This design was run with a modified .lib file in place of the original IHP SG13G2 PDK's. Gate delays, capacitances and power were changed (see the excerpt below), so these are not the results of the original IHP SG13G2. The PDK's .lef, .gds and wire RC files are unchanged.

File: config.mk
export PLATFORM = ihp-sg13g2
export DESIGN_NAME = booth_mult_seq
export DESIGN_NICKNAME = d
export VERILOG_FILES = /design/src/rtl/booth_mult_seq_pkg.sv /design/src/rtl/booth_mult_seq_step.sv /design/src/rtl/booth_mult_seq.sv
export SDC_FILE = /design/constraint.sdc
export NUM_CORES = 1
export LEC_CHECK = 0
export ABC_AREA = 0
export BUFFER_PORTS_ARGS = -buffer_cell sg13g2_buf_1
export CORE_ASPECT_RATIO = 0.5
export CORE_UTILIZATION = 64
export CTS_BUF_LIST = sg13g2_buf_8 sg13g2_buf_16
export DETAILED_ROUTE_END_ITERATION = 12
export LIB_FILES = /design/modified/sg13g2_stdcell_typ_1p20V_25C.lib
export MAX_ROUTING_LAYER = Metal4
export PLACE_DENSITY = 0.95
export SLEW_MARGIN = 20
export SYNTH_ARGS = -nofsm -noshare
export SYNTH_HDL_FRONTEND = slang
export SYNTH_SLANG_ARGS = --single-unit
File: constraint.sdc
create_clock -name clk -period 7.91 [get_ports clk]
set_input_delay 1.582 -clock clk [delete_from_list [all_inputs] [get_ports clk]]
set_output_delay 1.582 -clock clk [all_outputs]
set_load 0.005 [all_outputs]
File: src/rtl/booth_mult_seq_pkg.sv
// Shared encodings for the sequential radix-2 Booth multiplier:
// FSM state codes, Booth operation codes and the counter-width helper.
package booth_mult_seq_pkg;

  typedef enum logic [1:0] {
    IDLE = 2'b00,
    RUN  = 2'b01,
    DONE = 2'b10
  } state_e;

  typedef enum logic [1:0] {
    OP_NOP = 2'b00,
    OP_ADD = 2'b01,
    OP_SUB = 2'b10
  } booth_op_e;

  // Booth recoding of the current multiplier bit pair {Q[0], q_1}
  function automatic booth_op_e booth_decode(input logic q0, input logic q_1);
    booth_op_e op;
    case ({q0, q_1})
      2'b01:   op = OP_ADD;
      2'b10:   op = OP_SUB;
      default: op = OP_NOP;
    endcase
    return op;
  endfunction

  // Step counter width; never below one bit
  function automatic int cnt_width(input int n);
    return (n > 1) ? $clog2(n) : 1;
  endfunction

endpackage

File: src/rtl/booth_mult_seq_step.sv
// One combinational radix-2 Booth step: conditional add of M or -M into the
// accumulator, then an arithmetic right shift of {acc, Q, q_1}.
module booth_step
  import booth_mult_seq_pkg::*;
#(
  parameter int N = 32
) (
  input  logic [N:0]   acc,
  input  logic [N-1:0] q,
  input  logic         q_1,
  input  logic [N:0]   m,
  input  logic [N:0]   neg_m,
  output logic [N:0]   acc_nxt,
  output logic [N-1:0] q_nxt,
  output logic         q_1_nxt
);

  booth_op_e  op_s;
  logic [N:0] sum_s;

  assign op_s = booth_decode(q[0], q_1);

  // Add/subtract selected by the recoded bit pair
  always_comb begin
    sum_s = acc;
    case (op_s)
      OP_ADD:  sum_s = acc + m;
      OP_SUB:  sum_s = acc + neg_m;
      default: sum_s = acc;
    endcase
  end

  // Arithmetic shift right, replicating the accumulator sign bit
  always_comb begin
    acc_nxt = {sum_s[N], sum_s[N:1]};
    q_nxt   = {sum_s[0], q[N-1:1]};
    q_1_nxt = q[0];
  end

endmodule

File: src/rtl/booth_mult_seq.sv
// Sequential radix-2 Booth signed multiplier: one multiplier bit per clock,
// full 2N-bit product returned through a start/busy/done handshake.
module booth_mult_seq
  import booth_mult_seq_pkg::*;
#(
  parameter int N = 32
) (
  input  logic           clk,
  input  logic           rst,
  input  logic           start,
  input  logic [N-1:0]   A,
  input  logic [N-1:0]   B,
  output logic           busy,
  output logic           done,
  output logic [2*N-1:0] P
);

  localparam int               CNT_W    = cnt_width(N);
  localparam logic [CNT_W-1:0] LAST_CNT = CNT_W'(N - 1);
  localparam logic [CNT_W-1:0] CNT_ONE  = CNT_W'(1);
  localparam logic [N:0]       NEG_INC  = {{N{1'b0}}, 1'b1};

  state_e           state_r, next_state_s;
  logic [N:0]       acc_r, m_r, neg_m_r, acc_nxt_s, m_load_s;
  logic [N-1:0]     q_r, q_nxt_s;
  logic             q_1_r, q_1_nxt_s;
  logic [CNT_W-1:0] count_r;
  logic [2*N-1:0]   p_r;
  logic             busy_r, done_r, busy_nxt_s, done_nxt_s;
  logic             last_step_s;

  // The extra sign bit keeps -M exact when A is the most negative value
  assign m_load_s    = {A[N-1], A};
  assign last_step_s = (count_r == LAST_CNT);

  booth_step #(.N(N)) u_step (
    .acc     (acc_r),
    .q       (q_r),
    .q_1     (q_1_r),
    .m       (m_r),
    .neg_m   (neg_m_r),
    .acc_nxt (acc_nxt_s),
    .q_nxt   (q_nxt_s),
    .q_1_nxt (q_1_nxt_s)
  );

  // FSM state register
  always_ff @(posedge clk) begin
    if (!rst) begin
      state_r <= IDLE;
    end else begin
      state_r <= next_state_s;
    end
  end

  // FSM next-state logic; start during RUN is deliberately ignored
  always_comb begin
    next_state_s = state_r;
    case (state_r)
      IDLE: begin
        if (start) next_state_s = RUN;
        else       next_state_s = IDLE;
      end
      RUN: begin
        if (last_step_s) next_state_s = DONE;
        else             next_state_s = RUN;
      end
      DONE: begin
        if (start) next_state_s = RUN;
        else       next_state_s = IDLE;
      end
      default: next_state_s = IDLE;
    endcase
  end

  // FSM output decode, computed one cycle ahead so busy/done come from flops
  always_comb begin
    busy_nxt_s = 1'b0;
    done_nxt_s = 1'b0;
    case (next_state_s)
      RUN:     busy_nxt_s = 1'b1;
      DONE:    done_nxt_s = 1'b1;
      default: begin
        busy_nxt_s = 1'b0;
        done_nxt_s = 1'b0;
      end
    endcase
  end

  // Operand load, Booth iteration, product capture and output registers
  always_ff @(posedge clk) begin
    if (!rst) begin
      acc_r   <= '0;
      m_r     <= '0;
      neg_m_r <= '0;
      q_r     <= '0;
      q_1_r   <= 1'b0;
      count_r <= '0;
      p_r     <= '0;
      busy_r  <= 1'b0;
      done_r  <= 1'b0;
    end else begin
      case (state_r)
        IDLE, DONE: begin
          if (start) begin
            acc_r   <= '0;
            q_r     <= B;
            q_1_r   <= 1'b0;
            m_r     <= m_load_s;
            neg_m_r <= (~m_load_s) + NEG_INC;
            count_r <= '0;
          end
        end
        RUN: begin
          acc_r   <= acc_nxt_s;
          q_r     <= q_nxt_s;
          q_1_r   <= q_1_nxt_s;
          count_r <= count_r + CNT_ONE;
          if (last_step_s) p_r <= {acc_nxt_s[N-1:0], q_nxt_s};
        end
        default: ;
      endcase
      busy_r <= busy_nxt_s;
      done_r <= done_nxt_s;
    end
  end

  assign busy = busy_r;
  assign done = done_r;
  assign P    = p_r;

endmodule

File: ihp-sg13g2_excerpts/config.mk
# Excerpt of ihp-sg13g2/config.mk
# A value set with ?= is a default, which the design's own settings replace.
export DONT_USE_CELLS += \
sg13g2_lgcp_1 \
sg13g2_sighold \
sg13g2_slgcp_1 \
sg13g2_dfrbp_2
export CORE_MARGIN ?= 17.5
export PLACE_DENSITY ?= 0.65
export MIN_ROUTING_LAYER    ?= Metal2
export MAX_ROUTING_LAYER    ?= Metal5
File: ihp-sg13g2_excerpts/tech.lef
# Excerpt of ihp-sg13g2/lef/sg13g2_tech.lef
LAYER Metal1
  TYPE ROUTING ;
  DIRECTION HORIZONTAL ;
  PITCH 0.42 ;
  WIDTH 0.16 ;
END Metal1
LAYER Metal2
  TYPE ROUTING ;
  DIRECTION VERTICAL ;
  PITCH 0.48 ;
  WIDTH 0.20 ;
END Metal2
LAYER Metal3
  TYPE ROUTING ;
  DIRECTION HORIZONTAL ;
  PITCH 0.42 ;
  WIDTH 0.20 ;
END Metal3
LAYER Metal4
  TYPE ROUTING ;
  DIRECTION VERTICAL ;
  PITCH 0.48 ;
  WIDTH 0.20 ;
END Metal4
LAYER Metal5
  TYPE ROUTING ;
  DIRECTION HORIZONTAL ;
  PITCH 0.42 ;
  WIDTH 0.20 ;
END Metal5
# Excerpt of ihp-sg13g2/lef/sg13g2_stdcell.lef
SITE CoreSite
  CLASS CORE ;
  SIZE 0.48 BY 3.78 ;
END CoreSite
File: ihp-sg13g2_excerpts/setRC.tcl
# Excerpt of ihp-sg13g2/setRC.tcl
# Resistance in kohm and capacitance in pF, per um of wire. Final timing uses extracted values instead.
set_layer_rc -layer Metal2 -resistance 2.53519E-03 -capacitance 1.69121E-04
set_layer_rc -layer Metal3 -resistance 1.54329E-03 -capacitance 1.82832E-04
set_layer_rc -layer Metal4 -resistance 6.31424E-04 -capacitance 1.66454E-04
set_layer_rc -layer Metal5 -resistance 6.84051E-04 -capacitance 8.57431E-05
set_wire_rc -signal -resistance 2.07259E-03 -capacitance 1.73072E-04
set_wire_rc -clock -resistance 2.48603E-03 -capacitance 1.44812E-04
File: ihp-sg13g2_excerpts/modified/cells.lib
/* Modified .lib (not the original IHP SG13G2 values) */
/* Excerpt of the modified library that the flow read. Cells: for some kinds of gate, the type with
   the most instances after synthesis of the first run. It also covers part of the worst setup path
   after layout of the first run. Delay tables are given for some arcs of that path, cut to the rows
   and columns near its slews and loads. Where several tables fit an arc's edges, the slowest sets
   its delay; tables that set no delay on this path are left out. Further tables are examples, with
   their first few index points only. Everything else is left out. */
/* /design/modified/sg13g2_stdcell_typ_1p20V_25C.lib (modified) */
library (sg13g2_stdcell_typ_1p20V_25C) {
  delay_model : table_lookup;
  capacitive_load_unit (1,pf);
  leakage_power_unit : "1pW";
  time_unit : "1ns";
  voltage_unit : "1V";
  nom_voltage : 1.2;
  power_lut_template (POWER_7x7ds1) {
    variable_1 : input_transition_time;
    variable_2 : total_output_net_capacitance;
  }
  lu_table_template (TIMING_DELAY_7x7ds1) {
    variable_1 : input_net_transition;
    variable_2 : total_output_net_capacitance;
  }
  power_lut_template (passive_POWER_7x1ds1) {
    variable_1 : input_transition_time;
  }
  cell (sg13g2_a21oi_1) {
    area : 9.072;
    cell_leakage_power : 121.346;
    pin (Y) {
      direction : "output";
      function : "!((A1*A2)+B1)";
      max_capacitance : 0.3;
      timing () {
        related_pin : "A2";
        timing_sense : negative_unate;
        timing_type : combinational;
        cell_fall (TIMING_DELAY_7x7ds1) {
          index_1 ("0.3294, 0.6408");
          index_2 ("0.001, 0.0234, 0.039");
          values ( \
            "0.159011, 0.352697, 0.453863", \
            "0.207349, 0.465511, 0.588967" \
          );
        }
      }
      internal_power () {
        related_pin : "B1";
        rise_power (POWER_7x7ds1) {
          index_1 ("0.0186, 0.0966, 0.174");
          index_2 ("0.001, 0.0234");
          values ( \
            "0.00348355, 0.00417859", \
            "0.00339122, 0.00379202", \
            "0.00363043, 0.00367311" \
          );
        }
      }
    }
    pin (A1) {
      direction : "input";
      capacitance : 0.00298378;
    }
    pin (A2) {
      direction : "input";
      capacitance : 0.003019;
    }
    pin (B1) {
      direction : "input";
      capacitance : 0.00284951;
    }
  }
  cell (sg13g2_and2_1) {
    area : 9.072;
    cell_leakage_power : 239.441;
    pin (X) {
      direction : "output";
      function : "(A*B)";
      max_capacitance : 0.3;
    }
    pin (A) {
      direction : "input";
      capacitance : 0.00246628;
    }
    pin (B) {
      direction : "input";
      capacitance : 0.00246004;
    }
  }
  cell (sg13g2_and3_2) {
    area : 12.7008;
    pin (X) {
      direction : "output";
      function : "(A*B*C)";
      max_capacitance : 0.6;
      timing () {
        related_pin : "A";
        timing_sense : positive_unate;
        timing_type : combinational;
        cell_fall (TIMING_DELAY_7x7ds1) {
          index_1 ("0.0186, 0.0966");
          index_2 ("0.001, 0.0468");
          values ( \
            "0.0841278, 0.159451", \
            "0.128878, 0.20535" \
          );
        }
      }
    }
    pin (A) {
      direction : "input";
      capacitance : 0.00247783;
    }
    pin (B) {
      direction : "input";
      capacitance : 0.00244824;
    }
    pin (C) {
      direction : "input";
      capacitance : 0.002452;
    }
  }
  cell (sg13g2_buf_1) {
    area : 7.2576;
    cell_leakage_power : 127.968;
    pin (X) {
      direction : "output";
      function : "A";
      max_capacitance : 0.3;
      timing () {
        related_pin : "A";
        timing_sense : positive_unate;
        timing_type : combinational;
        cell_rise (TIMING_DELAY_7x7ds1) {
          index_1 ("0.0966, 0.174, 0.3294, 0.6408");
          index_2 ("0.0234, 0.039, 0.0648, 0.108");
          values ( \
            "0.234288, 0.302814, 0.415563, 0.604488", \
            "0.268123, 0.336519, 0.449458, 0.63813", \
            "0.318245, 0.386512, 0.498941, 0.687392", \
            "0.390943, 0.458624, 0.57091, 0.75866" \
          );
        }
      }
    }
    pin (A) {
      direction : "input";
      capacitance : 0.00239919;
    }
  }
  cell (sg13g2_dfrbpq_1) {
    area : 48.9888;
    cell_leakage_power : 770.879;
    pin (Q) {
      direction : "output";
      function : "IQ";
      max_capacitance : 0.3;
      timing () {
        related_pin : "CLK";
        timing_sense : non_unate;
        timing_type : rising_edge;
        cell_rise (TIMING_DELAY_7x7ds1) {
          index_1 ("0.0186, 0.0966");
          index_2 ("0.001, 0.0234");
          values ( \
            "0.201642, 0.285807", \
            "0.250109, 0.335016" \
          );
        }
      }
    }
    pin (CLK) {
      direction : "input";
      capacitance : 0.00243732;
      internal_power () {
        rise_power (passive_POWER_7x1ds1) {
          index_1 ("0.0186, 0.0966, 0.174");
          values ( \
            "0.0119305, 0.0115133, 0.0115419" \
          );
        }
      }
    }
    pin (D) {
      direction : "input";
      capacitance : 0.00124927;
    }
    pin (RESET_B) {
      direction : "input";
      capacitance : 0.00447626;
    }
    ff (IQ,IQN) {
      clear : "RESET_B'";
      clocked_on : "CLK";
      next_state : "D";
    }
  }
  cell (sg13g2_inv_1) {
    area : 5.4432;
    cell_leakage_power : 78.754;
    pin (Y) {
      direction : "output";
      function : "!(A)";
      max_capacitance : 0.3;
      timing () {
        related_pin : "A";
        timing_sense : negative_unate;
        timing_type : combinational;
        cell_rise (TIMING_DELAY_7x7ds1) {
          index_1 ("0.0186, 0.0966");
          index_2 ("0.001, 0.0234");
          values ( \
            "0.0261172, 0.107819", \
            "0.0505884, 0.161771" \
          );
        }
      }
    }
    pin (A) {
      direction : "input";
      capacitance : 0.00272408;
    }
  }
  cell (sg13g2_mux2_1) {
    area : 18.144;
    cell_leakage_power : 285.753;
    pin (X) {
      direction : "output";
      function : "(!S*A0)+(S*A1)";
      max_capacitance : 0.3;
    }
    pin (A0) {
      direction : "input";
      capacitance : 0.00294738;
    }
    pin (A1) {
      direction : "input";
      capacitance : 0.00305769;
    }
    pin (S) {
      direction : "input";
      capacitance : 0.00535333;
    }
  }
  cell (sg13g2_mux2_2) {
    area : 19.9584;
    pin (X) {
      direction : "output";
      function : "(!S*A0)+(S*A1)";
      max_capacitance : 0.6;
      timing () {
        related_pin : "S";
        timing_sense : negative_unate;
        timing_type : combinational;
        when : "(A0 * !A1)";
        cell_fall (TIMING_DELAY_7x7ds1) {
          index_1 ("0.174, 0.3294, 0.6408");
          index_2 ("0.001, 0.0468");
          values ( \
            "0.326228, 0.44578", \
            "0.372804, 0.492288", \
            "0.440785, 0.560044" \
          );
        }
      }
    }
    pin (A0) {
      direction : "input";
      capacitance : 0.0029384;
    }
    pin (A1) {
      direction : "input";
      capacitance : 0.00304779;
    }
    pin (S) {
      direction : "input";
      capacitance : 0.00534471;
    }
  }
  cell (sg13g2_nand2_1) {
    area : 7.2576;
    cell_leakage_power : 163.304;
    pin (Y) {
      direction : "output";
      function : "!(A*B)";
      max_capacitance : 0.3;
      internal_power () {
        related_pin : "B";
        rise_power (POWER_7x7ds1) {
          index_1 ("0.0186, 0.0966, 0.174");
          index_2 ("0.001, 0.0234, 0.039");
          values ( \
            "0.00316495, 0.00340433, 0.00336428", \
            "0.00291743, 0.00318346, 0.00319189", \
            "0.00310619, 0.0030834, 0.00314361" \
          );
        }
      }
    }
    pin (A) {
      direction : "input";
      capacitance : 0.00279935;
    }
    pin (B) {
      direction : "input";
      capacitance : 0.00288878;
    }
  }
  cell (sg13g2_nand2b_2) {
    area : 14.5152;
    pin (Y) {
      direction : "output";
      function : "!(!A_N*B)";
      max_capacitance : 0.6;
      timing () {
        related_pin : "A_N";
        timing_sense : positive_unate;
        timing_type : combinational;
        cell_rise (TIMING_DELAY_7x7ds1) {
          index_1 ("0.0966, 0.174, 0.3294");
          index_2 ("0.001, 0.0468");
          values ( \
            "0.162044, 0.266171", \
            "0.202252, 0.308088", \
            "0.260609, 0.370539" \
          );
        }
      }
    }
    pin (A_N) {
      direction : "input";
      capacitance : 0.00213369;
    }
    pin (B) {
      direction : "input";
      capacitance : 0.00544719;
    }
  }
  cell (sg13g2_nor2_1) {
    area : 7.2576;
    cell_leakage_power : 119.41;
    pin (Y) {
      direction : "output";
      function : "!(A+B)";
      max_capacitance : 0.3;
    }
    pin (A) {
      direction : "input";
      capacitance : 0.00212848;
    }
    pin (B) {
      direction : "input";
      capacitance : 0.00204334;
    }
  }
  cell (sg13g2_nor2_2) {
    area : 10.8864;
    pin (Y) {
      direction : "output";
      function : "!(A+B)";
      max_capacitance : 0.3;
      timing () {
        related_pin : "A";
        timing_sense : negative_unate;
        timing_type : combinational;
        cell_rise (TIMING_DELAY_7x7ds1) {
          index_1 ("0.0966, 0.174");
          index_2 ("0.001, 0.0234");
          values ( \
            "0.0683736, 0.149219", \
            "0.0813035, 0.175196" \
          );
        }
      }
    }
    pin (A) {
      direction : "input";
      capacitance : 0.00406232;
    }
    pin (B) {
      direction : "input";
      capacitance : 0.00392302;
    }
  }
  cell (sg13g2_o21ai_1) {
    area : 9.072;
    cell_leakage_power : 244.415;
    pin (Y) {
      direction : "output";
      function : "!((A1+A2)*B1)";
      max_capacitance : 0.3;
      timing () {
        related_pin : "A2";
        timing_sense : negative_unate;
        timing_type : combinational;
        cell_rise (TIMING_DELAY_7x7ds1) {
          index_1 ("0.0966, 0.174");
          index_2 ("0.001, 0.0234");
          values ( \
            "0.136241, 0.390588", \
            "0.16824, 0.444532" \
          );
        }
      }
    }
    pin (A1) {
      direction : "input";
      capacitance : 0.00357384;
    }
    pin (A2) {
      direction : "input";
      capacitance : 0.00354104;
    }
    pin (B1) {
      direction : "input";
      capacitance : 0.00340221;
    }
  }
  cell (sg13g2_or2_1) {
    area : 9.072;
    cell_leakage_power : 157.406;
    pin (X) {
      direction : "output";
      function : "(A+B)";
      max_capacitance : 0.3;
      timing () {
        related_pin : "A";
        timing_sense : positive_unate;
        timing_type : combinational;
        cell_rise (TIMING_DELAY_7x7ds1) {
          index_1 ("0.0186, 0.0966");
          index_2 ("0.001, 0.0234, 0.039");
          values ( \
            "0.0580577, 0.126011, 0.170747", \
            "0.0963363, 0.164829, 0.209619" \
          );
        }
      }
    }
    pin (A) {
      direction : "input";
      capacitance : 0.00209844;
    }
    pin (B) {
      direction : "input";
      capacitance : 0.00195255;
    }
  }
  cell (sg13g2_tiehi) {
    area : 7.2576;
    cell_leakage_power : 102.777;
    pin (L_HI) {
      direction : "output";
      function : "1";
    }
  }
  cell (sg13g2_xnor2_1) {
    area : 14.5152;
    cell_leakage_power : 309.68;
    pin (Y) {
      direction : "output";
      function : "!(A^B)";
      max_capacitance : 0.3;
      timing () {
        related_pin : "A";
        timing_sense : non_unate;
        timing_type : combinational;
        cell_rise (TIMING_DELAY_7x7ds1) {
          index_1 ("0.0186, 0.0966");
          index_2 ("0.001, 0.0234");
          values ( \
            "0.0707149, 0.24234", \
            "0.106519, 0.284158" \
          );
        }
      }
    }
    pin (A) {
      direction : "input";
      capacitance : 0.00421634;
    }
    pin (B) {
      direction : "input";
      capacitance : 0.00381623;
    }
  }
}
Results with the modified .lib:
# After elaboration in Yosys (flattened, before gate mapping)
# Index checks and enable logic that the tools add are counted.
# W data, S select, Z words.
# classes
n_addsub	4
eq_ne	10
muxes	15
bitwise	1
reduce_logical	6
# op_table
cell	count
$pmux W33 S2	2
$add A33 B33 Y33	2
$pmux W32 S2	1
$add A33 B1 Y33 const B	1
$mux W33	1
$not A33 Y33	1
$mux W32	1
$pmux W5 S2	1
$eq A2 B1 Y1 const B	4
$eq A2 B2 Y1 const B	4
$pmux W2 S2	2
$reduce_and A2 Y1	3
$add A5 B1 Y5 const B	1
$eq A5 B5 Y1 const B	1
$mux W5	1
$mux W1	4
$logic_not A2 Y1	1
$mux W2	1
$ne A2 B1 Y1 const B	1
$pmux W1 S2	1
$reduce_bool A2 Y1	1
$reduce_or A2 Y1	1
# totals
ff_bits	204
in_bits	67
output_inout_bits	66
word_cells	46

# Longest topological paths before layout
# Gate-level depths: netlist of the first run.
# depth
depth_word	5
mapped_depth	17
depth_no_buf	14

# Cells and area by module
# From an unflattened synthesis of the first run, not the netlist that was laid out.
# unflattened
hier_cells	1316
area_unflattened_um2	21626.1
# by_module_without_submodules
mod	instances	cells_each	area_per_inst_um2	seq_area_each_um2
booth_mult_seq	1	913	17306.3	9846.7
booth_step	1	403	4319.8	0.0

# Least setup slack after synthesis of the first run
# Ideal clock, no wire load.
# synth_path
path_kind	input to register
start	input A[0]
end	register neg_m_r[31]
setup_ns	0.175
arrival_ns	4.152
required_ns	7.735
setup_slack_ns	3.583
stages	16
path_buffers	2
path_cell_list	or4_1 or4_1 buf_1 nor4_2 nand4_1 nor4_2 nor2b_1 nand2b_2 nor3_2 nand2_2 or4_1 buf_1 nor4_2 xnor2_1 nand2_1 a21oi_1
# synth_between
elab_chain_cells	2
# synth_lines
item	line_no	source
start, declared	booth_mult_seq.sv:11	input logic [N-1:0] A,
$not A33 Y33	booth_mult_seq.sv:110	neg_m_r <= (~m_load_s) + NEG_INC;
$add A33 B1 Y33	booth_mult_seq.sv:110	
end signal, assigned	booth_mult_seq.sv:110	
end, declared	booth_mult_seq.sv:24	logic [N:0] acc_r, m_r, neg_m_r, acc_nxt_s, m_load_s;
# Every way passes these cells.
# A chain may end at the register's enable or synchronous reset.

# Final worst setup path of the first run
# layout_path
start	register q_1_r
end	register acc_r[28]
# layout_between
elab_chain_cells	5
word_cells_on_any_way	7
classes_between	eq/ne: 4; mux: 3
# layout_lines
item	line_no	source
start, declared	booth_mult_seq.sv:26	logic q_1_r, q_1_nxt_s;
start signal, assigned	booth_mult_seq.sv:117	q_1_r <= q_1_nxt_s;
$eq A2 B2 Y1 / $eq A2 B1 Y1 (equally long branches)	booth_mult_seq_pkg.sv:20	case ({q0, q_1})
$pmux W2 S2 *	booth_mult_seq_pkg.sv:20	
$eq A2 B2 Y1 / $eq A2 B1 Y1 (equally long branches)	booth_mult_seq_step.sv:26	case (op_s)
$pmux W33 S2 *	booth_mult_seq_step.sv:26	
$pmux W33 S2 *	booth_mult_seq.sv:103	case (state_r)
end signal, assigned	booth_mult_seq.sv:115	acc_r <= acc_nxt_s;
end, declared	booth_mult_seq.sv:24	
# Mark *: on every way between the ends. The rest lies on a longest branch, timed or not.

# Cells and area after synthesis of the first run, for the excerpt's cell types
# synth_cell_usage
cell_type	count	total_area_um2
nand2_1	264	1916.0
a21oi_1	226	2050.3
dfrbpq_1	200	9797.8
nor2_1	174	1262.8
buf_1	104	754.8
o21ai_1	70	635.0
xnor2_1	53	769.3
mux2_1	39	707.6
and2_1	33	299.4
inv_1	22	119.8
or2_1	16	145.2
mux2_2	5	99.8
nand2b_2	2	29.0
and3_2	1	12.7
nor2_2	1	10.9
tiehi	1	7.3
other types (24)	214	2448.8
total	1425	21066.4

# Slew, load and delay along the final worst setup path of the first run
# With extracted wires. A load is pins plus wire; the timer also models wire resistance, so a delay can differ from the table's value at that load.
# layout_launch
path_kind	register to register
launch_clk_at_ns	0.6581
# layout_path_arcs
cell_type	arc	edge_in_out	wire_delay_in_ns	in_slew_ns	load_pF	arc_delay_ns	out_arrival_ns
dfrbpq_1	CLK->Q	rise->rise	0.0000	0.0448	0.0200	0.2896	0.9476
nand2b_2	A_N->Y	rise->rise	0.0002	0.1146	0.0233	0.2220	1.1698
buf_1	A->X	rise->rise	0.0005	0.1088	0.0512	0.3612	1.5315
buf_1	A->X	rise->rise	0.0004	0.3344	0.0545	0.4543	1.9862
buf_1	A->X	rise->rise	0.0010	0.3566	0.0442	0.4154	2.4027
mux2_2	S->X	rise->fall	0.0005	0.2920	0.0311	0.4397	2.8428
nor2_2	A->Y	fall->rise	0.0006	0.1221	0.0079	0.0988	2.9422
o21ai_1	A1->Y	rise->fall	0.0001	0.0741	0.0055	0.1326	3.0749
a21o_1	A1->X	fall->fall	0.0001	0.0855	0.0178	0.2238	3.2987
o21ai_1	A1->Y	fall->rise	0.0002	0.0958	0.0088	0.2338	3.5327
a22oi_1	A1->Y	rise->fall	0.0001	0.1885	0.0276	0.3279	3.8606
a21o_2	B1->X	fall->fall	0.0003	0.2635	0.0162	0.3108	4.1718
and3_2	A->X	fall->fall	0.0003	0.0733	0.0096	0.1298	4.3019
o21ai_1	A1->Y	fall->rise	0.0001	0.0372	0.0184	0.3034	4.6054
a21oi_1	A2->Y	rise->fall	0.0002	0.3309	0.0046	0.1908	4.7964
o21ai_1	A2->Y	fall->rise	0.0000	0.1138	0.0142	0.2965	5.0930
mux2_1	S->X	rise->fall	0.0001	0.2732	0.0052	0.3422	5.4353
o21ai_1	B1->Y	fall->rise	0.0000	0.0656	0.0021	0.0696	5.5050
# layout_path_end
arrival_ns	5.5050
required_ns	8.3924
setup_slack_ns	2.8874

Results with the modified .lib:
==> flow_summary.ini, run 1 <==
[clock_network]
root_buffer = buf_8
clk_path_buf_depth = 3
holdBufCountCts = 0
cts_resized = 0
postCtsSetupBuffers = 0
cts_max_level = 5
clock_latency_ns = 0.67
cts_sinks = 200
numCtsBuffers = 49
clkTransAtPathRegs_ns = 0.05
cts_tree = built

[synth]
netlist_area_um2 = 21100
avgSynthCellArea_um2 = 14.8
yosysWarnings = 1
seq_area_frac_synth_pct = 46.5
yosys_most_used_dff = dfrbpq_1
synth-seq-cells = 200
synth.distinct_cells = 40
synthCells = 1425

[critical_path]
r2r_slack_ns = 2.89
cp_num_cells = 17
cp-startpoint = q_1_r
path_buf_inv = 3
setup.worst_path.end = acc_r[28]
cp.required_ns = 8.39
worstSetupPathType = reg -> reg
crit_family = compound AO/OA/AOI/OAI gates
r2r_cells = 17
cp_max_fo = 8
r2r-end = acc_r[28]
arrival_ns = 5.50
start_kind = flop
cpPeakStageDelay_ns = 0.45
worst_path_most_repeated_cell = o21ai_1
cp_slowest_cell = buf_1
endpoint_kind = flop
regToRegStartpoint = q_1_r
worstPathCellList = nand2b_2 -> buf_1 -> buf_1 -> buf_1 -> mux2_2 -> nor2_2 -> o21ai_1 -> a21o_1 -> o21ai_1 -> a22oi_1 -> a21o_2 -> and3_2 -> o21ai_1 -> a21oi_1 -> o21ai_1 -> mux2_1 -> o21ai_1

[pwr]
fin_total_pwr_uw = 2670
power_frac_seq_pct = 57.3
p_int_uw = 2230
clkPwrFrac_pct = 36.0
p_per_area_nw_per_um2 = 107
p_leak_uw = 0.960
comb_power_share_pct = 6.7
switchingPower_uw = 437
peakVddDrop_v = 0.00140
p_sw_share_pct = 16.4

[floorplanning]
coreArea_um2 = 32000
io_pins = 133
start_util_pct = 65.9
die_h_um = 163
dieWidth_um = 292
die-area_um2 = 47600
row_count = 33
tap_cells = 0

[drt]
wl_metal2_mm = 23.5
drt_iter0_drc = 1002
wl_metal4_mm = 3.91
drt_wl_total_mm = 47.1
dr_wl_metal3_mm = 19.7
dr.pass1.iters = 5
vias_per_cell = 6.26
drtAntennaViolNets = 0
drc_errors = 0
vias = 11400
routedWlPerCell_um = 25.9

[sta]
setup_viol_count_final = 0
fin_crit_sh_pct = 63.5
drv_fanout = 1
fin_skew_ns = 0.0163
setup_ws_ns = 2.89
slew_violations = 0
max_freq_mhz = 199
tns_ns = 0
fin_crit_ns = 5.02
hold_viol_final = 0
worst_pin_slew_ns = 0.607
relSlewSlack_pct = 75.8
rsz0062_at_grt = no

[run]
cap_viol_max_count = 0

[global_route]
track_usage_pct = 17.9
grt_start_max_net_pins = 17
grt_pass1_wl_mm = 73.5
gr-total-overflow = 0
grt_pass1_vias = 11000
antenna_found_initial = 0

[cells_and_area]
num_antenna_cells = 0
mostFrequentLayoutCell = nand2_1
area_delta_synth_final_pct = 18.6
fill_cells = 1234
drive_gt1_share_pct = 3.68
final_cell_mix = 264 x nand2_1, 250 x buf_1, 226 x a21oi_1
nNetsFinal = 1881
final_cells = 1820

[placement]
gp_congestion = 0.594
post-dp-hpwl_mm = 34.6
place_ws_ns = 3.18
io_buffers = 132
dp_cells = 1763

[worst_hold_path]
min_path_type = reg -> reg
holdCritStartpoint = P[35]

[run_status]
outcome = complete, but fails checks
violations = max-fanout violations
cells by family after synthesis:
family          Yosys count  synth area share (%)
xor+xnor                 66                  4.55
buf+inv                 133                  4.81
other cells               1                0.0345
compound gates          339                  15.3
flops                   200                  46.5
mux                      44                  3.83
simple gates            642                  25.0
cell usage after synthesis (4+ instances only):
cell	count	area (um^2)
a221oi_1	11	160
o21ai_1	70	635
or4_1	7	102
mux2_2	5	99.8
nand2_1	264	1920
dfrbpq_1	200	9800
a21oi_1	226	2050
xnor2_1	53	769
nand4_1	9	98.0
nand3b_1	15	191
and2_1	33	299
or2_1	16	145
xor2_1	13	189
a22oi_1	17	184
a21o_1	12	152
nor3_1	27	245
nor2b_1	13	118
buf_1	104	755
nand3_1	39	354
mux2_1	39	708
nor2_1	174	1260
inv_1	22	120
nand2b_1	17	154
and3_1	4	50.8
nor4_1	9	98.0
area by class of cell:
cell class,instances,area (um^2),share of cell area (%)
inverter,22,120,0.479
sequential,200,9800,39.2
timing repair buffer,250,1810,7.26
tie,200,1450,5.81
clock buffer,49,1500,6.02
multi-input combinational,1091,10200,41.0
clock inverter,8,43.5,0.174
sequential cells by signal, summed over array words and instances (netlist names):
register	cells
done	1
count_r	5
P	64
busy	1
q_r	32
neg_m_r	32
m_r	32
q_1_r	1
acc_r	32
through the flow:
step | utilization, % | area [um^2] | hold slack (ns)
CTS | 78.1 | 25000 | 0.396
detailed placement | 73.3 | 23400 | 0.378
floorplan | - | 22500 | 0.355
global route | 78.1 | 25000 | 0.413
finish | 78.1 | 25000 | 0.401
global placement | 73.3 | 23400 | 0.371
power by group through the flow:
stage                     sequential (uW)  clock, uW  combinational (uW)
final                                1530        960                 179
after global routing                 1530       1010                 196
after CTS                            1530        960                 172
after detailed placement             1550          0                 167
after global placement               1550          0                 159
after floorplan                      1540          0                 126
metal layers:
layer / GRT usage, % / part of all wire (%) / vias up
Metal5: - / 0 / -
Metal4: 1.00 / 8.3 / 0
Metal3: 19.1 / 42 / 710
Metal1: - / - / 5533
Metal2: 33.4 / 50 / 5153
worst min path at each step:
stage	to	cells after the start	slack [ns]
CTS	P[35]	2	0.40
floorplan	q_r[11]	2	0.35
detailed placement	P[53]	2	0.38
global placement	P[53]	2	0.37
finish	P[35]	2	0.40
global route	P[54]	2	0.41
worst reg2reg max path, stage by stage, from the launching register on:
cell	delay, ns
dfrbpq_1	0.29
nand2b_2	0.22
buf_1	0.36
buf_1	0.45
buf_1	0.42
mux2_2	0.44
nor2_2	0.10
o21ai_1	0.13
a21o_1	0.22
o21ai_1	0.23
a22oi_1	0.33
a21o_2	0.31
and3_2	0.13
o21ai_1	0.30
a21oi_1	0.19
o21ai_1	0.30
mux2_1	0.34
o21ai_1	0.07
No activity file was read; power rests on OpenSTA's default activity.
==> run 2: changes to the inputs <==
CORE_UTILIZATION = 59   (was 64)
PLACE_DENSITY = 0.89   (was 0.95)
clock period = 4.87 ns   (was 7.91 ns; I/O delays follow)
Results with the modified .lib:
==> run 2 against run 1 <==
Against the previous run:
- the run still ends with max-fanout violations unresolved
- clock skew shrank 0.0011 ns
- sequential power grew 62%
- first-iteration DRC count down 25%
- largest cell class unchanged
- global-route usage decreased by 2.0 points
- critical path type unchanged
==> flow_summary.ini, run 2 (synthesis gave the netlist of run 1 again) <==
[run_status]
outcome = complete, but fails checks
violations = max-fanout violations

[sta]
drv_fanout = 1
fin_crit_sh_pct = 90.6
fin_skew_ns = 0.0152
setup_ws_ns = 0.456
hold_viol_final = 0
fin_crit_ns = 4.41
tns_ns = 0
setup_viol_count_final = 0
slew_violations = 0
worst_pin_slew_ns = 0.560
relSlewSlack_pct = 77.7
max_freq_mhz = 227
rsz0062_at_grt = no

[drt]
drtAntennaViolNets = 0
drt_iter0_drc = 748
wl_metal4_mm = 2.87
vias = 11000
drt_wl_total_mm = 45.0
dr.pass1.iters = 5
routedWlPerCell_um = 24.7
wl_metal2_mm = 23.0
vias_per_cell = 6.05
dr_wl_metal3_mm = 19.2
drc_errors = 0

[clock_network]
clk_path_buf_depth = 3
cts_resized = 0
holdBufCountCts = 0
clkTransAtPathRegs_ns = 0.05
cts_tree = built
root_buffer = buf_8
cts_max_level = 5
numCtsBuffers = 49
postCtsSetupBuffers = 0
clock_latency_ns = 0.65
cts_sinks = 200

[floorplanning]
io_pins = 133
coreArea_um2 = 34300
start_util_pct = 61.4
tap_cells = 0
die_h_um = 169
row_count = 34
dieWidth_um = 302
die-area_um2 = 51000

[placement]
gp_congestion = 0.592
io_buffers = 132
place_ws_ns = 0.615
post-dp-hpwl_mm = 35.3

[global_route]
grt_start_max_net_pins = 17
antenna_found_initial = 0
gr-total-overflow = 0
grt_pass1_wl_mm = 71.4
grt_pass1_vias = 10800
track_usage_pct = 16.0

[cells_and_area]
num_antenna_cells = 0
multi_input_area_um2 = 10200
largest_reg_flops = 64
nNetsFinal = 1885
regArea_um2 = 9800
area_delta_synth_final_pct = 18.7
final_cell_mix = 264 x nand2_1, 252 x buf_1, 226 x a21oi_1
mostFrequentLayoutCell = nand2_1
fill_cells = 1530
drive_gt1_share_pct = 3.78

[pwr]
p_per_area_nw_per_um2 = 173
peakVddDrop_v = 0.00681
p_leak_uw = 1.18

[worst_hold_path]
min_path_type = reg -> reg
hold_path_end = P[34]
holdCritStartpoint = P[34]
whs_path_depth = 2

[critical_path]
endpoint_kind = flop
path_buf_inv = 1
worstSetupPathType = reg -> reg
worstPathCellList = nor2b_1 -> buf_1 -> mux2_1 -> nor2_1 -> o21ai_1 -> a21o_1 -> o21ai_1 -> a22oi_1 -> a21o_2 -> and3_2 -> o21ai_1 -> a21oi_1 -> o21ai_1 -> mux2_1 -> o21ai_1
cp-startpoint = q_r[0]
r2r_slack_ns = 0.46
start_kind = flop
cp_max_fo = 8
regToRegStartpoint = q_r[0]
crit_family = compound AO/OA/AOI/OAI gates
cp.required_ns = 5.35
r2r-end = acc_r[28]
arrival_ns = 4.89
cpPeakStageDelay_ns = 0.43
worst_path_most_repeated_cell = o21ai_1
r2r_cells = 15
cp_slowest_cell = buf_1

[run]
cap_viol_max_count = 0
run 2: cell types whose count changed in the layout (fill, tap and decap cells not counted), sizes merged:
cell,delta
buf,+4
run 2: metrics by stage:
| stage | hold WS, ns | area, um^2 | cells | power, uW | util [%] |
|---|---|---|---|---|---|
| floorplan | 0.355 | 22500 | 1624 | 2710 | - |
| global placement | 0.368 | 23500 | 1767 | 2780 | 68.4 |
| detailed placement | 0.373 | 23500 | 1767 | 2790 | 68.4 |
| CTS | 0.400 | 25000 | 1824 | 4330 | 72.9 |
| global route | 0.422 | 25000 | 1824 | 4440 | 72.9 |
| finish | 0.396 | 25000 | 1824 | 4330 | 72.9 |
run 2: layout make-up:
| cell class | instances | share of cell area (%) |
|---|---|---|
| repair buffers | 254 | 7.38 |
| clock buffers | 49 | 6.01 |
| multi-input cells | 1091 | 41.0 |
| tie cells | 200 | 5.80 |
| clock inverters | 8 | 0.174 |
| inverters | 22 | 0.479 |
| flip-flops and latches | 200 | 39.2 |
run 2: power by group:
part	switching [uW]	internal, uW
Combinational	171	115
Sequential	26.3	2460
Clock	507	1050
Total	704	3620
run 2: tightest hold or removal path: cells and delay by family (launching register included):
kind | cells | cell delay [ns]
compound gates | 1 | 0.09
flops | 1 | 0.24
simple gates | 1 | 0.03
run 2: how the worst max path moves through the flow:
stage | to | slack (ns) | depth (start not counted)
3_3_place_gp | neg_m_r[31] | 0.90 | 15
4_1_cts | acc_r[28] | 0.57 | 15
3_5_place_dp | acc_r[30] | 0.61 | 15
6_report | acc_r[28] | 0.46 | 15
5_1_grt | acc_r[28] | 0.13 | 15
2_1_floorplan | neg_m_r[31] | 1.15 | 16
run 2: per-layer routing:
metal	share of wire, %	track usage, %
Metal5	0	-
Metal4	6.4	0.513
Metal3	43	17.7
Metal2	51	29.3
==> run 3: changes to the inputs <==
CORE_MARGIN = 20   (was default)
clock period = 4.7 ns   (was 4.87 ns; I/O delays follow)
Results with the modified .lib:
==> run 3 against run 2 <==
Against the previous run:
- wire length increased by 0.51%
- setup slack better by 0.0033 ns
- total power up 3.5%
- via count down 0.86%
- sequential share of layout area barely moved
- the run still ends with max-fanout violations unresolved
- flip-flop and latch count did not move
- first-iteration DRC count increased by 4.0%
- fmax is 4.1% higher
==> flow_summary.ini, run 3 (synthesis gave the netlist of run 1 again) <==
[clock_network]
cts_tree = built
cts_max_level = 5
cts_sinks = 200
holdBufCountCts = 0
clock_latency_ns = 0.65
numCtsBuffers = 49
clkTransAtPathRegs_ns = 0.05
clk_path_buf_depth = 3
root_buffer = buf_8
cts_resized = 0
postCtsSetupBuffers = 0

[cells_and_area]
nNetsFinal = 1887
final_cell_mix = 264 x nand2_1, 254 x buf_1, 226 x a21oi_1
final_cell_area_um2 = 25000
drive_gt1_share_pct = 3.78
largest_reg_flops = 64
mostFrequentLayoutCell = nand2_1
num_antenna_cells = 0
fill_cells = 1550
area_delta_synth_final_pct = 18.8

[global_route]
grt_start_max_net_pins = 17
antenna_found_initial = 0
gr-total-overflow = 0
grt_pass1_vias = 10700
grt_pass1_wl_mm = 71.1
track_usage_pct = 15.1

[floorplanning]
io_pins = 133
dieWidth_um = 307
die_h_um = 174
die-area_um2 = 53300
tap_cells = 0
start_util_pct = 61.4
coreArea_um2 = 34300
row_count = 34

[critical_path]
r2r_cells = 15
cp_slowest_cell = a221oi_1
worstPathCellList = nand2b_2 -> buf_2 -> mux2_1 -> a21oi_1 -> a221oi_1 -> a21o_1 -> o21ai_1 -> a22oi_1 -> a21o_2 -> a21o_1 -> nand3_1 -> and3_1 -> o21ai_1 -> mux2_1 -> o21ai_1
r2r_slack_ns = 0.46
r2r-end = acc_r[28]
path_buf_inv = 1
cp_max_fo = 8
regToRegStartpoint = q_r[0]
crit_family = compound AO/OA/AOI/OAI gates
endpoint_kind = flop
arrival_ns = 4.70
worstSetupPathType = reg -> reg
start_kind = flop
cp.required_ns = 5.16
cpPeakStageDelay_ns = 0.39
worst_path_most_repeated_cell = o21ai_1

[drt]
drt_wl_total_mm = 45.2
drc_errors = 0
drtAntennaViolNets = 0
routedWlPerCell_um = 24.8
drt_iter0_drc = 778
vias = 10900
dr.pass1.iters = 4
vias_per_cell = 5.99

[worst_hold_path]
hold_path_end = P[39]
min_path_type = reg -> reg
holdCritStartpoint = P[39]
whs_path_depth = 2

[pwr]
peakVddDrop_v = 0.00544
p_leak_uw = 1.17
p_per_area_nw_per_um2 = 179

[placement]
place_area_um2 = 23500
io_buffers = 132
post-dp-hpwl_mm = 35.5
gp_congestion = 0.608

[sta]
slew_violations = 0
setup_viol_count_final = 0
drv_fanout = 1
hold_viol_final = 0
fin_crit_ns = 4.24
rsz0062_at_grt = no
worst_pin_slew_ns = 0.715
relSlewSlack_pct = 71.5
max_freq_mhz = 236
fin_skew_ns = 0.0116
fin_crit_sh_pct = 90.2
tns_ns = 0

[run_status]
violations = max-fanout violations
outcome = complete, but fails checks

[run]
cap_viol_max_count = 0
## run 3: cell types whose count changed in the layout (fill, tap and decap cells not counted), sizes merged
cell | before | now
buf | 303 | 305
## run 3: worst min-delay path: stages (launching register included)
cell	delay (ns)
dfrbpq_1	0.24
a21oi_1	0.09
nor2_1	0.04
## run 3: layout make-up
type	count	area, um^2	area share [%]
repair buffers	256	1860	7.44
inverters	22	120	0.479
clock buffers	49	1500	6.01
multi-input cells	1091	10200	40.9
flip-flops and latches	200	9800	39.2
tie cells	200	1450	5.80
clock inverters	8	43.5	0.174
## run 3: per-stage QoR
stage	setup slack, ns	std cells	util (%)	hold slack, ns	total power (uW)
6_report	0.460	1826	73.0	0.399	4480
5_1_grt	0.221	1826	73.0	0.432	4590
4_1_cts	0.614	1826	73.0	0.395	4480
3_5_place_dp	0.576	1769	68.5	0.379	2890
3_3_place_gp	0.756	1769	68.5	0.369	2880
2_1_floorplan	1.02	1624	-	0.355	2810
## run 3: power breakdown
| group | switching, uW | internal (uW) |
|---|---|---|
| Combinational | 176 | 119 |
| Clock | 522 | 1090 |
| Sequential | 27.7 | 2550 |
## run 3: worst max-delay path by stage
| stage | from | to | slack [ns] | depth (start not counted) |
|---|---|---|---|---|
| final | q_r[0] | acc_r[28] | 0.46 | 15 |
| after global routing | q_r[0] | acc_r[28] | 0.22 | 15 |
| after CTS | q_r[0] | acc_r[28] | 0.61 | 15 |
| after detailed placement | A[0] | neg_m_r[31] | 0.58 | 15 |
| after global placement | A[0] | neg_m_r[31] | 0.76 | 15 |
| after floorplan | A[0] | neg_m_r[31] | 1.02 | 16 |
## run 3: layer usage
| metal | global-route usage, % | vias up | wire length, um |
|---|---|---|---|
| Metal1 | - | 5544 | - |
| Metal2 | 27.8 | 4994 | 23800 |
| Metal3 | 16.8 | 397 | 19300 |
| Metal4 | 0.447 | 0 | 2180 |
| Metal5 | - | - | 0 |
